<file path="src/rtl/axi_lite_master_arbiter.sv">
// rtl/axi_lite_master_arbiter.sv - two-port round-robin Avalon-MM arbiter in front of the AXI4-Lite master wrapper
// One transaction outstanding at a time; reads are bounded by a completion timeout.
module axi_lite_master_arbiter #(
  parameter int                      C_ADDR_WIDTH   = 32,
  parameter int                      C_DATA_WIDTH   = 32,
  parameter int                      C_TIMEOUT      = 1024,
  parameter logic [C_DATA_WIDTH-1:0] C_TIMEOUT_DATA = 32'hDEADDEAD
) (
  input  logic                      M_AXI_ACLK,
  input  logic                      M_AXI_ARESETN,
  input  logic                      r0_read,
  input  logic                      r0_write,
  input  logic [C_ADDR_WIDTH-1:0]   r0_addr,
  input  logic [C_DATA_WIDTH/8-1:0] r0_be,
  input  logic [C_DATA_WIDTH-1:0]   r0_wdata,
  output logic                      r0_waitreq,
  output logic                      r0_readvalid,
  output logic [C_DATA_WIDTH-1:0]   r0_readdata,
  input  logic                      r1_read,
  input  logic                      r1_write,
  input  logic [C_ADDR_WIDTH-1:0]   r1_addr,
  input  logic [C_DATA_WIDTH/8-1:0] r1_be,
  input  logic [C_DATA_WIDTH-1:0]   r1_wdata,
  output logic                      r1_waitreq,
  output logic                      r1_readvalid,
  output logic [C_DATA_WIDTH-1:0]   r1_readdata,
  output logic                      avalonRead,
  output logic                      avalonWrite,
  output logic [C_ADDR_WIDTH-1:0]   avalonAddr,
  output logic [C_DATA_WIDTH/8-1:0] avalonBE,
  output logic [C_DATA_WIDTH-1:0]   avalonWriteData,
  output logic                      avalonBeginTransfer,
  input  logic                      avalonWaitReq,
  input  logic                      avalonReadValid,
  input  logic [C_DATA_WIDTH-1:0]   avalonReadData,
  output logic                      timeout_err,
  output logic [1:0]                test_arb_state,
  output logic                      test_grant
);

  typedef enum logic [1:0] {
    S_IDLE   = 2'b00,
    S_CMD    = 2'b01,
    S_RDWAIT = 2'b10,
    S_DONE   = 2'b11
  } state_t;

  localparam logic [31:0] TO_LAST = (C_TIMEOUT > 0) ? 32'(C_TIMEOUT - 1) : 32'd0;

  state_t                    state_q, state_d;
  logic                      last_q, last_d;
  logic                      grant_q, grant_d;
  logic                      is_read_q, is_read_d;
  logic                      first_q, first_d;
  logic                      timeout_q, timeout_d;
  logic [C_ADDR_WIDTH-1:0]   addr_q, addr_d;
  logic [C_DATA_WIDTH/8-1:0] be_q, be_d;
  logic [C_DATA_WIDTH-1:0]   wdata_q, wdata_d;
  logic [C_DATA_WIDTH-1:0]   rdata_q, rdata_d;
  logic [31:0]               cnt_q, cnt_d;
  logic                      req0, req1, sel;
  logic                      in_cmd, done0, done1;

  assign req0 = r0_read | r0_write;
  assign req1 = r1_read | r1_write;

  always_comb begin
    state_d   = state_q;
    last_d    = last_q;
    grant_d   = grant_q;
    is_read_d = is_read_q;
    first_d   = 1'b0;
    timeout_d = 1'b0;
    addr_d    = addr_q;
    be_d      = be_q;
    wdata_d   = wdata_q;
    rdata_d   = rdata_q;
    cnt_d     = cnt_q;
    sel       = 1'b0;
    case (state_q)
      S_IDLE: begin
        if (req0 || req1) begin
          // On a tie the port not granted last wins.
          sel       = (req0 && req1) ? ~last_q : req1;
          grant_d   = sel;
          last_d    = sel;
          is_read_d = sel ? r1_read : r0_read;
          addr_d    = sel ? r1_addr : r0_addr;
          be_d      = sel ? r1_be : r0_be;
          wdata_d   = sel ? r1_wdata : r0_wdata;
          first_d   = 1'b1;
          state_d   = S_CMD;
        end
      end
      S_CMD: begin
        if (!avalonWaitReq) begin
          cnt_d   = 32'd0;
          state_d = is_read_q ? S_RDWAIT : S_DONE;
        end
      end
      S_RDWAIT: begin
        if (avalonReadValid) begin
          rdata_d = avalonReadData;
          state_d = S_DONE;
        end else if (C_TIMEOUT != 0 && cnt_q == TO_LAST) begin
          rdata_d   = C_TIMEOUT_DATA;
          timeout_d = 1'b1;
          state_d   = S_DONE;
        end else begin
          cnt_d = cnt_q + 32'd1;
        end
      end
      S_DONE:  state_d = S_IDLE;
      default: state_d = S_IDLE;
    endcase
  end

  always_ff @(posedge M_AXI_ACLK or negedge M_AXI_ARESETN) begin
    if (!M_AXI_ARESETN) begin
      state_q   <= S_IDLE;
      last_q    <= 1'b1;
      grant_q   <= 1'b0;
      is_read_q <= 1'b0;
      first_q   <= 1'b0;
      timeout_q <= 1'b0;
      addr_q    <= '0;
      be_q      <= '0;
      wdata_q   <= '0;
      rdata_q   <= '0;
      cnt_q     <= 32'd0;
    end else begin
      state_q   <= state_d;
      last_q    <= last_d;
      grant_q   <= grant_d;
      is_read_q <= is_read_d;
      first_q   <= first_d;
      timeout_q <= timeout_d;
      addr_q    <= addr_d;
      be_q      <= be_d;
      wdata_q   <= wdata_d;
      rdata_q   <= rdata_d;
      cnt_q     <= cnt_d;
    end
  end

  // Everything below decodes registered state, so reset reaches the outputs without a clock.
  assign in_cmd              = (state_q == S_CMD);
  assign avalonRead          = in_cmd & is_read_q;
  assign avalonWrite         = in_cmd & ~is_read_q;
  assign avalonAddr          = in_cmd ? addr_q : '0;
  assign avalonBE            = in_cmd ? be_q : '0;
  assign avalonWriteData     = in_cmd ? wdata_q : '0;
  assign avalonBeginTransfer = in_cmd & first_q;

  assign done0        = (state_q == S_DONE) & ~grant_q;
  assign done1        = (state_q == S_DONE) & grant_q;
  assign r0_waitreq   = ~done0;
  assign r1_waitreq   = ~done1;
  assign r0_readvalid = done0 & is_read_q;
  assign r1_readvalid = done1 & is_read_q;
  assign r0_readdata  = r0_readvalid ? rdata_q : '0;
  assign r1_readdata  = r1_readvalid ? rdata_q : '0;

  assign timeout_err    = timeout_q;
  assign test_arb_state = state_q;
  assign test_grant     = grant_q;

endmodule

</file>
<file path="config.mk">
export PLATFORM = ihp-sg13g2
export DESIGN_NAME = axi_lite_master_arbiter
export DESIGN_NICKNAME = d
export VERILOG_FILES = /design/src/rtl/axi_lite_master_arbiter.sv
export SDC_FILE = /design/constraint.sdc
export NUM_CORES = 1
export LEC_CHECK = 0
export ABC_AREA = 1
export BUFFER_PORTS_ARGS = -buffer_cell sg13g2_buf_2
export CORE_UTILIZATION = 50
export CTS_CLUSTER_DIAMETER = 80
export CTS_CLUSTER_SIZE = 4
export DETAILED_ROUTE_END_ITERATION = 10
export GPL_TIMING_DRIVEN = 0
export PLACE_DENSITY = 0.85
export SYNTH_ARGS = -nofsm -noshare
export SYNTH_HDL_FRONTEND = slang
export SYNTH_SLANG_ARGS = --single-unit
</file>
<file path="constraint.sdc">
create_clock -name M_AXI_ACLK -period 2.2 [get_ports M_AXI_ACLK]
set_input_delay 0.11 -clock M_AXI_ACLK [delete_from_list [all_inputs] [get_ports M_AXI_ACLK]]
set_output_delay 0.11 -clock M_AXI_ACLK [all_outputs]
set_load 0.02 [all_outputs]
</file>
* After elaboration in Yosys (flattened, before gate mapping)
Cells that the tools add are included. W data, S select, Z words.
Storage, ports and cells: flip-flop bits (word level) 139, bits of input ports 176, word-level logic and storage cells 71
Operators by class: add/subtract/negate cells 1, eq/ne operators 9, mux-type cells 27, bitwise logic cells 14, reductions and logical operators 9
Operator list (number):
- $mux W32 | 11
- $pmux W32 S2 | 1
- $add A32 B1 Y32 const B | 1
- $eq A32 B10 Y1 const B | 1
- $mux W1 | 8
- $mux W2 | 4
- $mux W4 | 2
- $ne A2 B2 Y1 const B | 4
- $pmux W2 S4 | 1
- $and A1 B1 Y1 | 7
- $not A1 Y1 | 5
- $eq A2 B2 Y1 const B | 2
- $reduce_and A2 Y1 | 2
- $reduce_and A4 Y1 | 1
- $reduce_bool A2 Y1 | 2
- $ne A3 B3 Y1 const B | 1
- $reduce_and A3 Y1 | 1
- $eq A2 B1 Y1 const B | 1
- $logic_not A2 Y1 | 1
- $or A1 B1 Y1 | 2
- $logic_and A1 B1 Y1 | 1
- $logic_or A1 B1 Y1 | 1

* Logic depth before layout (Yosys ltp)
Gate-level depths: netlist of run 1.
depth after elaboration 4, gate-level depth with buffers 15

* Worst setup path after synthesis of run 1
No wires, ideal clock.
kind register -> register, start point reg cnt_q[10], end point reg cnt_q[31], data arrival time 1487 ps, setup slack 596 ps, cell stages (with the launch flop) 13, buffers on the path 0, cells stage by stage dfrbpq_1 > inv_2 > nor3_2 > nand2_1 > nor3_2 > nand4_1 > nor3_2 > nand4_1 > nor3_2 > nand3_1 > nor2_1 > nand2_1 > nor2b_1
Between the ends: word-level cells in the longest chain between the ends 4, elaborated cells between the ends (all ways) 7, those cells by class 1 x add/sub; 2 x eq/ne; 3 x mux; 1 x reduce/logical
Ends and longest elaborated chain:
- start, declared | RTL line 60 | logic [31:0] cnt_q, cnt_d;
- start signal, assigned | RTL line 142 | cnt_q <= cnt_d;
- $add A32 B1 Y32 | RTL line 110 | cnt_d = cnt_q + 32'd1;
- $mux W32 | RTL line 105 | end else if (C_TIMEOUT != 0 && cnt_q == TO_LAST) begin
- $mux W32 | RTL line 102 | if (avalonReadValid) begin
- $pmux W32 S2 | RTL line 80 | case (state_q)
Several ways; a longest one is shown, not always the timed one. The select of a mux whose other input is x is not followed. A chain may end at the register's enable or synchronous reset.

* Final worst setup path of run 1
start point in r0_read, end point reg addr_q[13]
Between the ends: word-level cells in the longest chain between the ends 4, elaborated cells between the ends (all ways) 6, those cells by class 2 x mux; 1 x bitwise; 3 x reduce/logical
Ends and longest elaborated chain:
- start, declared | RTL line 11 | input logic r0_read,
- $or A1 B1 Y1 * | RTL line 64 | assign req0 = r0_read | r0_write;
- $logic_and A1 B1 Y1 | RTL line 84 | sel = (req0 && req1) ? ~last_q : req1;
- $mux W1 | RTL line 84
- $mux W32 | RTL line 88 | addr_d = sel ? r1_addr : r0_addr;
- end signal, assigned | RTL line 138 | addr_q <= addr_d;
- end, declared | RTL line 56 | logic [C_ADDR_WIDTH-1:0] addr_q, addr_d;
Every way passes the cells marked *; elsewhere a longest branch is shown, timed or not.

==> metrics.md, run 1 <==
| Metric | Value |
|---|---|
| Outcome | finished, violations left |
| Violated checks | fanout limit |
| Critical path depth | 12 |
| Count leader, synth | inv_1 |
| Peak Freq | 0.464 GHz |
| Row count | roughly 40 |
| LEAKAGE | 507 nW |
| First-pass GRT wire length | 73.2 mm |
| Pins over their fanout limit | 1 |
| Die area | 37500 sq um |
| Worst-skew pair later-pin latency | about 0.4 ns |
| Gp weighted congestion | 0.654 |
| Core area | about 24000 sq um |
| Type of the most critical hold path | primary input to asynchronous set/reset pin |
| Slew headroom | 86.3% |
| Pwr Total | about 0.013 W |
| Area added between synthesis and finish | 62.3% |
| Synth top cells by count | 186 x inv_1, 139 x dfrbpq_1, 99 x o21ai_1, 94 x a22oi_1, 94 x nor2_1 |
| Slowest stage cell, crit path | dlygate4sd3_1 |
| Nets | 1649 |
| Number of cells after detailed placement | 1244 |
| Final antenna-violating net count | 0 |
| Top_reg_cell synth | dfrbpq_1 |
| Initial Utilization | 51.4% |
| Finished Core Util | 83.3% |
| Vias/cell | 6.76 |
| Worst-path clk slew | roughly 0.03 ns |
| Height of the chip | 194 um |
| Fin crit share | 98.0% |
| Share of cells above drive strength 1 | 26.9% |
| Dpl ws | -0.128 ns |
| Tap cells | 0 |
| PortBufs | 318 |
| Pwr dens | 653 nW/um^2 |
| Sw Pwr | approximately 0.0042 W |
| Synth Area per Inst | 14.6 sq um |
| Clock root cell | buf_8 |
| Max cap viols | 0 |
| CTS Buffer Depth | 3 |
| Worst R2R Path Depth | 13 |
| Yosys top cell area share | between 50% and 60% |
| Switching share of power | 31.7% |
| Worst-Margin Slew | 0.343 ns |
| Non-filler instance count after layout | about 1.5k |
| Sequential share of the synthesized area | 54.2% |
| Critical path peak fanout | 8 |
| Drt wl/cell | 37.1 um |
| H-tree depth | 5 |
| Largest net degree at the start of global routing | 17 |
| Clock power frac | 24.1% |
| Final Max Tran Viols | 0 |
| Gate Count Post-Synth | 858 |
| Vias in the first global route | 9325 |
| Startpoint types | primary input |
| Endpoints failing hold | 0 |
| Pre-Repair DR Iteration Count | 5 |
| Sequential Power Share | 38.6% |
| Sink Count | 139 |
| WP data required | 2.45 ns |
| Worst clock skew | 0.0219 ns |
| IO Count | approximately 320 |
| Internal power | 0.00909 W |
| Min Clock Period, post-route | between 2 and 2.5 ns |
| Final setup viols | 0 |
| Starting DRT DRC Count | 1320 |
| Maximum vdd drop | approximately 13000 uV |
| Synth top area cells | dfrbpq_1 54%, a22oi_1 8.1%, inv_1 8.1%, o21ai_1 7.1%, nor2_1 5.4% |
| Worst Setup Slack, final | ~0.044 ns |
| Drt total wl | approximately 55 mm |
| Die W | 194 um |
| CP endpoint kind | flip-flop |
| Max incr delay on CP | 0.45 ns |
| DR vias | between 10k and 15k |
| Proportion of power drawn by combinational gates | between 30% and 40% |
| CTS Buf Count | 49 |
| DRC errors left | 0 |
| Synth Cell Area | between 10000 and 15000 sq um |
| CTS tree | built |
| Post-DP HPWL | roughly 28 mm |
| Post-Syn Nets | between 1k and 1.5k |
| Worst setup path class | primary input to flip-flop |
| Yosys warnings | 1 |
| Ant diodes | 0 |
| Antenna violations before repair | 0 |
| Post-synth top area cell | dfrbpq_1 |
| Yosys reg bits | 139 |
| Gr ovfl total | 0 |
| Crit path cell chain | dlygate4sd3_1 -> buf_2 -> inv_1 -> nand4_1 -> nand2_1 -> buf_2 -> inv_1 -> nand2_2 -> buf_1 -> buf_1 -> o21ai_1 -> dlygate4sd3_1 |
| Gr usage total | 17.6% |
| CP bufs+invs | 8 |
| Count of cell types in the netlist | 25 |
| Worst EP arrival | 2.40 ns |
| Critical path's top delay family | buffers and inverters |
## area by class of cell
| class | count | area, sq um |
|---|---|---|
| Buffer | 47 | 348 |
| Clock buffer | 49 | 1500 |
| Clock inverter | 11 | 59.9 |
| Fill cell | 695 | 4080 |
| Inverter | 191 | 1060 |
| Multi-Input combinational cell | 479 | 4360 |
| Sequential cell | 139 | 6810 |
| Timing Repair Buffer | 566 | 6260 |
## power groups by stage
stage	Clock [W]	Sequential, W	Combinational [W]
final	0.00321	0.00514	0.00497
after global routing	0.00330	0.00517	0.00516
after CTS	0.00310	0.00498	0.00431
after detailed placement	0	0.00499	0.00332
after global placement	0	0.00499	0.00306
after floorplan	0	0.00492	0.00196
## cell usage in the layout (no fill, tap or decap)
| cell type | n |
|---|---|
| nor4_1 | 2 |
| a21oi_1 | 16 |
| buf_2 | 326 |
| nand2b_1 | 1 |
| and2_1 | 2 |
| dlygate4sd3_1 | 171 |
| nor2b_1 | 73 |
| a21o_1 | 1 |
| inv_2 | 4 |
| nand3b_1 | 1 |
| buf_16 | 16 |
| dfrbpq_1 | 139 |
| nor3_2 | 4 |
| nand3_1 | 24 |
| inv_1 | 196 |
| nor2_1 | 92 |
| buf_8 | 33 |
| nor2_2 | 4 |
| and3_1 | 1 |
| nor2b_2 | 1 |
| inv_4 | 2 |
| nor3_1 | 7 |
| nand2_2 | 6 |
| buf_4 | 2 |
| nand2_1 | 41 |
| o21ai_1 | 99 |
| a22oi_1 | 94 |
| buf_1 | 114 |
| nand4_1 | 10 |
## per-layer routing
metal	global-route usage, %	vias to the layer above	wire [um]
Metal5	0	-	186
Metal4	4.73	32	9430
Metal3	25.7	1080	22100
Metal2	42.2	4786	23200
Metal1	-	4114	-
## metrics by stage
| stage | hold slack (ns) | cell area (sq um) | TNS (ns) |
|---|---|---|---|
| after floorplan | 0.166 | 12600 | 0 |
| after global placement | 0.260 | 15500 | 0 |
| after detailed placement | 0.268 | 15900 | -0.939 |
| after CTS | 0.0356 | 20300 | 0 |
| after global routing | 0.108 | 20400 | -0.211 |
| final | 0.116 | 20400 | 0 |
## final timing paths
| check | start | endpoint | slack (ns) |
|---|---|---|---|
| worst max-delay path | r0_read | addr_q[13]$_DFFE_PN0P_ | 0.04 |
| worst min-delay path | M_AXI_ARESETN | cnt_q[23]$_DFFE_PN0P_ | 0.12 |
| worst max register to register | test_arb_state[1]$_DFFE_PN0P_ | cnt_q[7]$_DFFE_PN0P_ | 0.05 |
| worst min register to register | rdata_q[13]$_DFFE_PN0P_ | rdata_q[13]$_DFFE_PN0P_ | 0.29 |
| max in group asynchronous | M_AXI_ARESETN | addr_q[2]$_DFFE_PN0P_ | 1.33 |
| min in group M_AXI_ACLK | r1_read | is_read_q$_DFFE_PN0P_ | 0.19 |
## state kept, by name (all words and copies together), names as in the netlist
signal          count
addr_q             32
be_q                4
cnt_q              32
first_q             1
is_read_q           1
last_q              1
rdata_q            32
test_arb_state      2
test_grant          1
timeout_err         1
wdata_q            32
## cells by family (layout without fill, tap and decap cells)
logic type / after synthesis / after routing / synth area share (%)
AO/OA/AOI/OAI: 210 / 210 / 16.5
buffers and inverters: 240 / 864 / 11.3
flip-flops: 139 / 139 / 54.2
AND/OR/NAND/NOR: 269 / 269 / 18.0
## repair_timing
item                                   CTS  global route
resized for setup                        3             9
cloned                                   0             0
endpoints found under the hold margin  103             0
setup buffers                            0             9
setup endpoints to repair               11            76
hold buffers                           171             0
pin swaps                                0             3
No activity file was read; power rests on OpenSTA's default activity.
==> run 2, diff against run 1 <==
Settings changed: CORE_ASPECT_RATIO set to 0.8, CORE_UTILIZATION 50 to 45, CTS_CLUSTER_DIAMETER 80 to unset, PLACE_DENSITY 0.85 to 0.81.
Clock period 2.2 ns to 1.8 ns, I/O delays scaled along.
==> metrics.md, run 2 (synthesis gave the netlist of run 1 again) <==
| Metric | Value |
|---|---|
| Fin crit share | 102% |
| Sink Count | 139 (unchanged) |
| Clock power frac | 25.5% (was 24.1%) |
| CP endpoint kind | flip-flop (unchanged) |
| CTS tree | built (unchanged) |
| Vias/cell | 6.32 (was 6.76) |
| Max cap viols | 0 (unchanged) |
| Post-DP HPWL | 28.5 mm (was 28.4 mm) |
| Worst-skew pair later-pin latency | 0.37 ns (was 0.39 ns) |
| Type of the most critical hold path | primary input to flip-flop (was primary input to asynchronous set/reset pin) |
| RSZ-0062 raised after global routing | yes |
| Final antenna-violating net count | 0 (unchanged) |
| Initial Utilization | 45.8% (was 51.4%) |
| PortBufs | 318 (unchanged) |
| Min Clock Period, post-route | approximately 1.8 ns |
| Core area | 27500 sq um (was 24500 sq um) |
| Commonest non-fill, non-tap cell in the layout | buf_2 (unchanged) |
| Area added between synthesis and finish | 64.6% (was 62.3%) |
| Outcome | finished, violations left (unchanged) |
| Pwr dens | 732 nW/um^2 (was 653 nW/um^2) |
| Final setup viols | 5 (was 0) |
| Worst path most repeated cell | buf_1 |
| Proportion of power drawn by combinational gates | 33.5% (was 37.3%) |
| DRC errors left | 0 (unchanged) |
| Max incr delay on CP | 0.20 ns (was 0.45 ns) |
| Die area | 40900 sq um (was 37500 sq um) |
| Die W | 222 um (was 194 um) |
| Ant diodes | 0 (unchanged) |
| H-tree depth | 5 (unchanged) |
| Most frequent cells in the layout | 332 x buf_2, 191 x inv_1, 171 x dlygate4sd3_1, 135 x dfrbpq_1, 132 x buf_1 (was 326 x buf_2, 196 x inv_1, 171 x dlygate4sd3_1, 139 x dfrbpq_1, 114 x buf_1) |
| Switching share of power | 30.9% (was 31.7%) |
| Final Max Tran Viols | 0 (unchanged) |
| Largest net degree at the start of global routing | 17 (unchanged) |
| Gr usage total | 15.3% (was 17.6%) |
| Starting DRT DRC Count | 1120 (was 1320) |
| Critical path peak fanout | 3 (was 8) |
| LEAKAGE | 677 nW (was 507 nW) |
| Vias in the first global route | 8938 (was 9325) |
| Maximum vdd drop | 14600 uV (was 13100 uV) |
| Number of cells after detailed placement | 1245 (was 1244) |
| CTS Buffer Depth | 3 (unchanged) |
| DR vias | 9538 (was 10.0k) |
| Slowest stage cell, crit path | dfrbpq_2 (was dlygate4sd3_1) |
| Worst setup path class | flip-flop to flip-flop (was primary input to flip-flop) |
| CTS Buf Count | 49 (unchanged) |
| First-pass GRT wire length | 70.0 mm (was 73.2 mm) |
| Sequential Power Share | 41.0% (was 38.6%) |
| Worst-path clk slew | 0.03 ns (about the same) |
| Slew headroom | 89.5% (was 86.3%) |
| Gp weighted congestion | 0.678 (was 0.654) |
| Filler cells | 933 (was 695) |
| Pins over their fanout limit | 1 (unchanged) |
| Clock root cell | buf_8 (unchanged) |
| Height of the chip | 184 um (was 194 um) |
| Tap cells | 0 (unchanged) |
| Worst-Margin Slew | 0.263 ns (was 0.343 ns) |
| Peak Freq | 0.544 GHz |
| Share of cells above drive strength 1 | 27.9% (was 26.9%) |
| Nets | 1675 (was 1649) |
| Drt wl/cell | 33.2 um (was 37.1 um) |
| Worst Setup Slack, final | -0.0374 ns (was 0.0440 ns) |
| Row count | 39 (was 41) |
| Worst clock skew | 0.0104 ns (was 0.0219 ns) |
| Sw Pwr | 0.00468 W (was 0.00423 W) |
| Endpoints failing hold | 0 (unchanged) |
| WP data required | 2.02 ns (was 2.45 ns) |
| Startpoint types | flip-flop (was primary input) |
| Non-filler instance count after layout | 1508 (was 1482) |
| Violated checks | fanout limit, setup timing (was fanout limit) |
| Pre-Repair DR Iteration Count | 5 (unchanged) |
| Worst hold slack | 0.115 ns (was 0.116 ns) |
| Drt total wl | 50.0 mm (was 54.9 mm) |
| IO Count | 319 (unchanged) |
| Antenna violations before repair | 0 (unchanged) |
| Worst EP arrival | 2.06 ns (was 2.40 ns) |
| Internal power | 0.0105 W (was 0.00909 W) |
| Crit path cell chain | nand2_2 -> buf_1 -> buf_1 -> buf_1 -> buf_1 -> buf_1 -> buf_1 -> buf_1 -> buf_1 -> buf_1 -> buf_1 -> buf_1 -> buf_1 -> buf_1 -> buf_1 -> nor2_2 -> inv_1 -> nor2b_1 -> nor2_1 -> nor3_1 (was dlygate4sd3_1 -> buf_2 -> inv_1 -> nand4_1 -> nand2_1 -> buf_2 -> inv_1 -> nand2_2 -> buf_1 -> buf_1 -> o21ai_1 -> dlygate4sd3_1) |
| Gr ovfl total | 0 (unchanged) |
==> run 2: what timing repair did <==
action,CTS,global route
endpoints found under the setup margin,31,118
pin swaps,1,19
gates resized for setup,7,34
hold buffers,171,0
hold endpoints to repair,103,0
setup buffers,2,32
==> run 2: layer usage <==
| metal | vias to the layer above | part of all wire [%] | routed length (um) | GRT usage, % |
|---|---|---|---|---|
| Metal5 | - | 0.12 | 61 | 0 |
| Metal4 | 14 | 12 | 6070 | 2.48 |
| Metal3 | 829 | 40 | 20100 | 22.0 |
| Metal2 | 4539 | 48 | 23800 | 38.6 |
| Metal1 | 4156 | - | - | - |
==> run 2: final timing paths <==
| kind | startpoint | end | slack (ns) | depth (start not counted) |
|---|---|---|---|---|
| setup / recovery | cnt_q[4]$_DFFE_PN0P_ | cnt_q[7]$_DFFE_PN0P_ | -0.04 | 20 |
| hold / removal | r0_write | test_arb_state[0]$_DFFE_PN0P_ | 0.12 | 5 |
| setup reg to reg | cnt_q[4]$_DFFE_PN0P_ | cnt_q[7]$_DFFE_PN0P_ | -0.04 | 20 |
| hold reg to reg | rdata_q[29]$_DFFE_PN0P_ | rdata_q[29]$_DFFE_PN0P_ | 0.29 | 2 |
| max in group asynchronous | M_AXI_ARESETN | wdata_q[25]$_DFFE_PN0P_ | 0.80 | 5 |
| min in group asynchronous | M_AXI_ARESETN | rdata_q[30]$_DFFE_PN0P_ | 0.36 | 3 |
==> run 2: power groups by stage <==
stage | registers [W] | clock network, W | logic [W]
2_1_floorplan | 0.00601 | 0 | 0.00240
3_3_place_gp | 0.00610 | 0 | 0.00376
3_5_place_dp | 0.00609 | 0 | 0.00407
4_1_cts | 0.00608 | 0.00379 | 0.00452
5_1_grt | 0.00626 | 0.00401 | 0.00536
6_report | 0.00621 | 0.00387 | 0.00507
==> run 2: worst max-delay path, delay by kind of cell, from the launching register on <==
kind / cells / cell delay [ns]
and+or+nand+nor: 5 / 0.41
buffers and inverters: 15 / 1.09
DFF: 1 / 0.20
==> run 2: layout make-up <==
class                           instances  area (sq um)  area share [%]
Sequential cell                       139          6820            33.0
Timing Repair Buffer                  592          6490            31.4
Multi-Input combinational cell        479          4390            21.2
Clock buffer                           49          1500            7.27
Inverter                              191          1070            5.18
Buffer                                 47           348            1.68
Clock inverter                         11          59.9           0.289
==> run 2: per-stage QoR <==
step	utilization (%)	instance area [sq um]	setup WS, ns	total power (W)	TNS (ns)
6_report	75.3	20700	-0.0374	0.0152	-0.113
5_1_grt	75.3	20700	-0.163	0.0156	-1.29
4_1_cts	74.1	20300	-0.00639	0.0144	-0.00639
3_5_place_dp	58.1	16000	-0.344	0.0102	-3.97
3_3_place_gp	56.3	15500	-0.254	0.00986	-28.68
2_1_floorplan	-	12600	0.196	0.00841	0
==> run 3, diff against run 2 <==
Settings changed: CORE_MARGIN set to 20.
==> metrics.md, run 3 (synthesis gave the netlist of run 1 again) <==
| Metric | Value |
|---|---|
| Outcome | finished, violations left (unchanged) |
| Violated checks | fanout limit, setup timing (unchanged) |
| DRC errors left | 0 (unchanged) |
| Most used routing layer | Metal2 (unchanged) |
| Pwr dens | 742 nW/um^2 (was 732 nW/um^2) |
| Filler cells | 825 (was 933) |
| Commonest non-fill, non-tap cell in the layout | buf_2 (unchanged) |
| Worst-path clk slew | 0.03 ns (about the same) |
| Worst EP arrival | 2.21 ns (was 2.06 ns) |
| Tap cells | 0 (unchanged) |
| Metal2 global-route usage | 38.8% (was 38.6%) |
| Register area | 6830 sq um (was 6820 sq um) |
| Sink Count | 139 (unchanged) |
| Critical path peak fanout | 4 (was 3) |
| Slowest stage cell, crit path | dfrbpq_2 (unchanged) |
| Height of the chip | 189 um (was 184 um) |
| First-pass GRT wire length | 73.7 mm (was 70.0 mm) |
| Pre-Repair DR Iteration Count | 5 (unchanged) |
| Metal3 Track Usage GR | 21.7% (was 22.0%) |
| Pins over their fanout limit | 1 (unchanged) |
| LEAKAGE | 637 nW (was 677 nW) |
| WP data required | 2.03 ns (was 2.02 ns) |
| PortBufs | 318 (unchanged) |
| Vias in the first global route | 9242 (was 8938) |
| Worst path most repeated cell | nor3_2 (was buf_1) |
| Worst-skew pair later-pin latency | 0.37 ns (about the same) |
| Crit path cell chain | nand2_2 -> nor2b_2 -> nand3_1 -> nor3_2 -> nand4_1 -> nor3_2 -> nand4_1 -> nor3_2 -> nand2_1 -> nand2_1 -> nand3_1 -> o21ai_1 (was nand2_2 -> buf_1 -> buf_1 -> buf_1 -> buf_1 -> buf_1 -> buf_1 -> buf_1 -> buf_1 -> buf_1 -> buf_1 -> buf_1 -> buf_1 -> buf_1 -> buf_1 -> nor2_2 -> inv_1 -> nor2b_1 -> nor2_1 -> nor3_1) |
| Worst Setup Slack, final | -0.179 ns (was -0.0374 ns) |
| CTS Buf Count | 49 (unchanged) |
| Die area | 43000 sq um (was 40900 sq um) |
| Nets | 1684 (was 1675) |
| Drt wl/cell | 36.9 um (was 33.2 um) |
| Core area | 26800 sq um (was 27500 sq um) |
| Type of the most critical hold path | primary input to flip-flop (unchanged) |
| Clock root cell | buf_8 (unchanged) |
| Gp weighted congestion | 0.647 (was 0.678) |
| Worst setup path class | flip-flop to flip-flop (unchanged) |
| Final setup viols | 18 (was 5) |
| DR vias | 10.2k (was 9538) |
| Row count | 38 (was 39) |
| CTS Buffer Depth | 3 (unchanged) |
| Multi-input logic area | 4410 sq um (was 4390 sq um) |
| Max cap viols | 0 (unchanged) |
| Non-filler instance count after layout | 1517 (was 1508) |
| Startpoint types | flip-flop (unchanged) |
| Critical path's top delay family | simple AND/OR/NAND/NOR gates (was buffers and inverters) |
| TNS Setup | -1.30 ns (was -0.113 ns) |
| Number of cells after detailed placement | 1247 (was 1245) |
| RSZ-0062 raised after global routing | yes (unchanged) |
| Gr usage total | 15.3% (about the same) |
| CP endpoint kind | flip-flop (unchanged) |
| CTS tree | built (unchanged) |
| Die W | 227 um (was 222 um) |
| Starting DRT DRC Count | 1443 (was 1120) |
| Post-DP HPWL | 29.7 mm (was 28.5 mm) |
| Pwr Total | 0.0154 W (was 0.0152 W) |
| Largest net degree at the start of global routing | 17 (unchanged) |
| Min Clock Period, post-route | 1.98 ns (was 1.84 ns) |
| Final antenna-violating net count | 0 (unchanged) |
| Drt total wl | 56.0 mm (was 50.0 mm) |
| Final Max Tran Viols | 0 (unchanged) |
| Maximum vdd drop | 9300 uV (was 14600 uV) |
| Share of cells above drive strength 1 | 28.5% (was 27.9%) |
| Slew headroom | 88.3% (was 89.5%) |
| Vias/cell | 6.73 (was 6.32) |
| Fin crit share | 110% (was 102%) |
| Worst clock skew | 0.0139 ns (was 0.0104 ns) |
| Ant diodes | 0 (unchanged) |
| Peak Freq | 0.505 GHz (was 0.544 GHz) |
| Initial Utilization | 47.0% (was 45.8%) |
| CP bufs+invs | 0 (was 15) |
| Antenna violations before repair | 0 (unchanged) |
| Most frequent cells in the layout | 335 x buf_2, 188 x inv_1, 171 x dlygate4sd3_1, 140 x buf_1, 130 x dfrbpq_1 (was 332 x buf_2, 191 x inv_1, 171 x dlygate4sd3_1, 135 x dfrbpq_1, 132 x buf_1) |
| Endpoints failing hold | 0 (unchanged) |
| Max incr delay on CP | 0.22 ns (was 0.20 ns) |
| Metal4 usage | 2.78% (was 2.48%) |
| Area added between synthesis and finish | 65.2% (was 64.6%) |
| Worst-Margin Slew | 0.293 ns (was 0.263 ns) |
| Gr ovfl total | 0 (unchanged) |
| H-tree depth | 5 (unchanged) |
| IO Count | 319 (unchanged) |
[run 3: repair_timing]
item | CTS | global route
hold endpoints to repair | 103 | 0
gates resized for setup | 9 | 38
setup buffers | 4 | 38
hold buffers | 171 | 0
pin swaps | 3 | 20
endpoints found under the setup margin | 30 | 185
[run 3: final cells by class]
cell class,count,area share [%]
timing repair buffer,601,31.5
inverter,191,5.18
clock buffer,49,7.25
multi-input combinational,479,21.2
clock inverter,11,0.288
sequential,139,32.9
buffer,47,1.68
[run 3: power breakdown]
part           switching, W  total [W]  internal (W)
logic               0.00319    0.00522       0.00203
clock network       0.00126    0.00391       0.00265
registers          0.000503    0.00626       0.00576
[run 3: worst reg2reg max path: cells and delay by family, from the launching register on]
kind	cells	stage delay (ns)
DFF	1	0.22
AOI/OAI and AO/OA	1	0.06
and+or+nand+nor	11	1.56
[run 3: worst paths after layout]
path / to / cells past startpoint / slack (ns) / from
worst max-delay path: cnt_q[30]$_DFFE_PN0P_ / 12 / -0.18 / cnt_q[3]$_DFFE_PN0P_
worst min-delay path: is_read_q$_DFFE_PN0P_ / 5 / 0.10 / r1_read
worst max register to register: cnt_q[30]$_DFFE_PN0P_ / 12 / -0.18 / cnt_q[3]$_DFFE_PN0P_
worst min register to register: rdata_q[13]$_DFFE_PN0P_ / 2 / 0.30 / rdata_q[13]$_DFFE_PN0P_
max in group asynchronous: first_q$_DFF_PN0_ / 5 / 0.85 / M_AXI_ARESETN
min in group asynchronous: wdata_q[0]$_DFFE_PN0P_ / 3 / 0.30 / M_AXI_ARESETN
[run 3: routing by layer]
metal | vias up | wire [um]
Metal1 | 4180 | -
Metal2 | 4862 | 24400
Metal3 | 1132 | 22300
Metal4 | 31 | 9200
Metal5 | - | 161
[run 3: stage by stage]
step	instance area (sq um)	worst slack [ns]	hold WS (ns)	utilization [%]
floorplan	12600	0.196	0.146	-
global placement	15500	-0.239	0.244	57.8
detailed placement	16000	-0.342	0.254	59.7
CTS	20400	-0.00203	0.0708	76.1
global route	20800	-0.244	0.103	77.6
finish	20800	-0.179	0.101	77.6
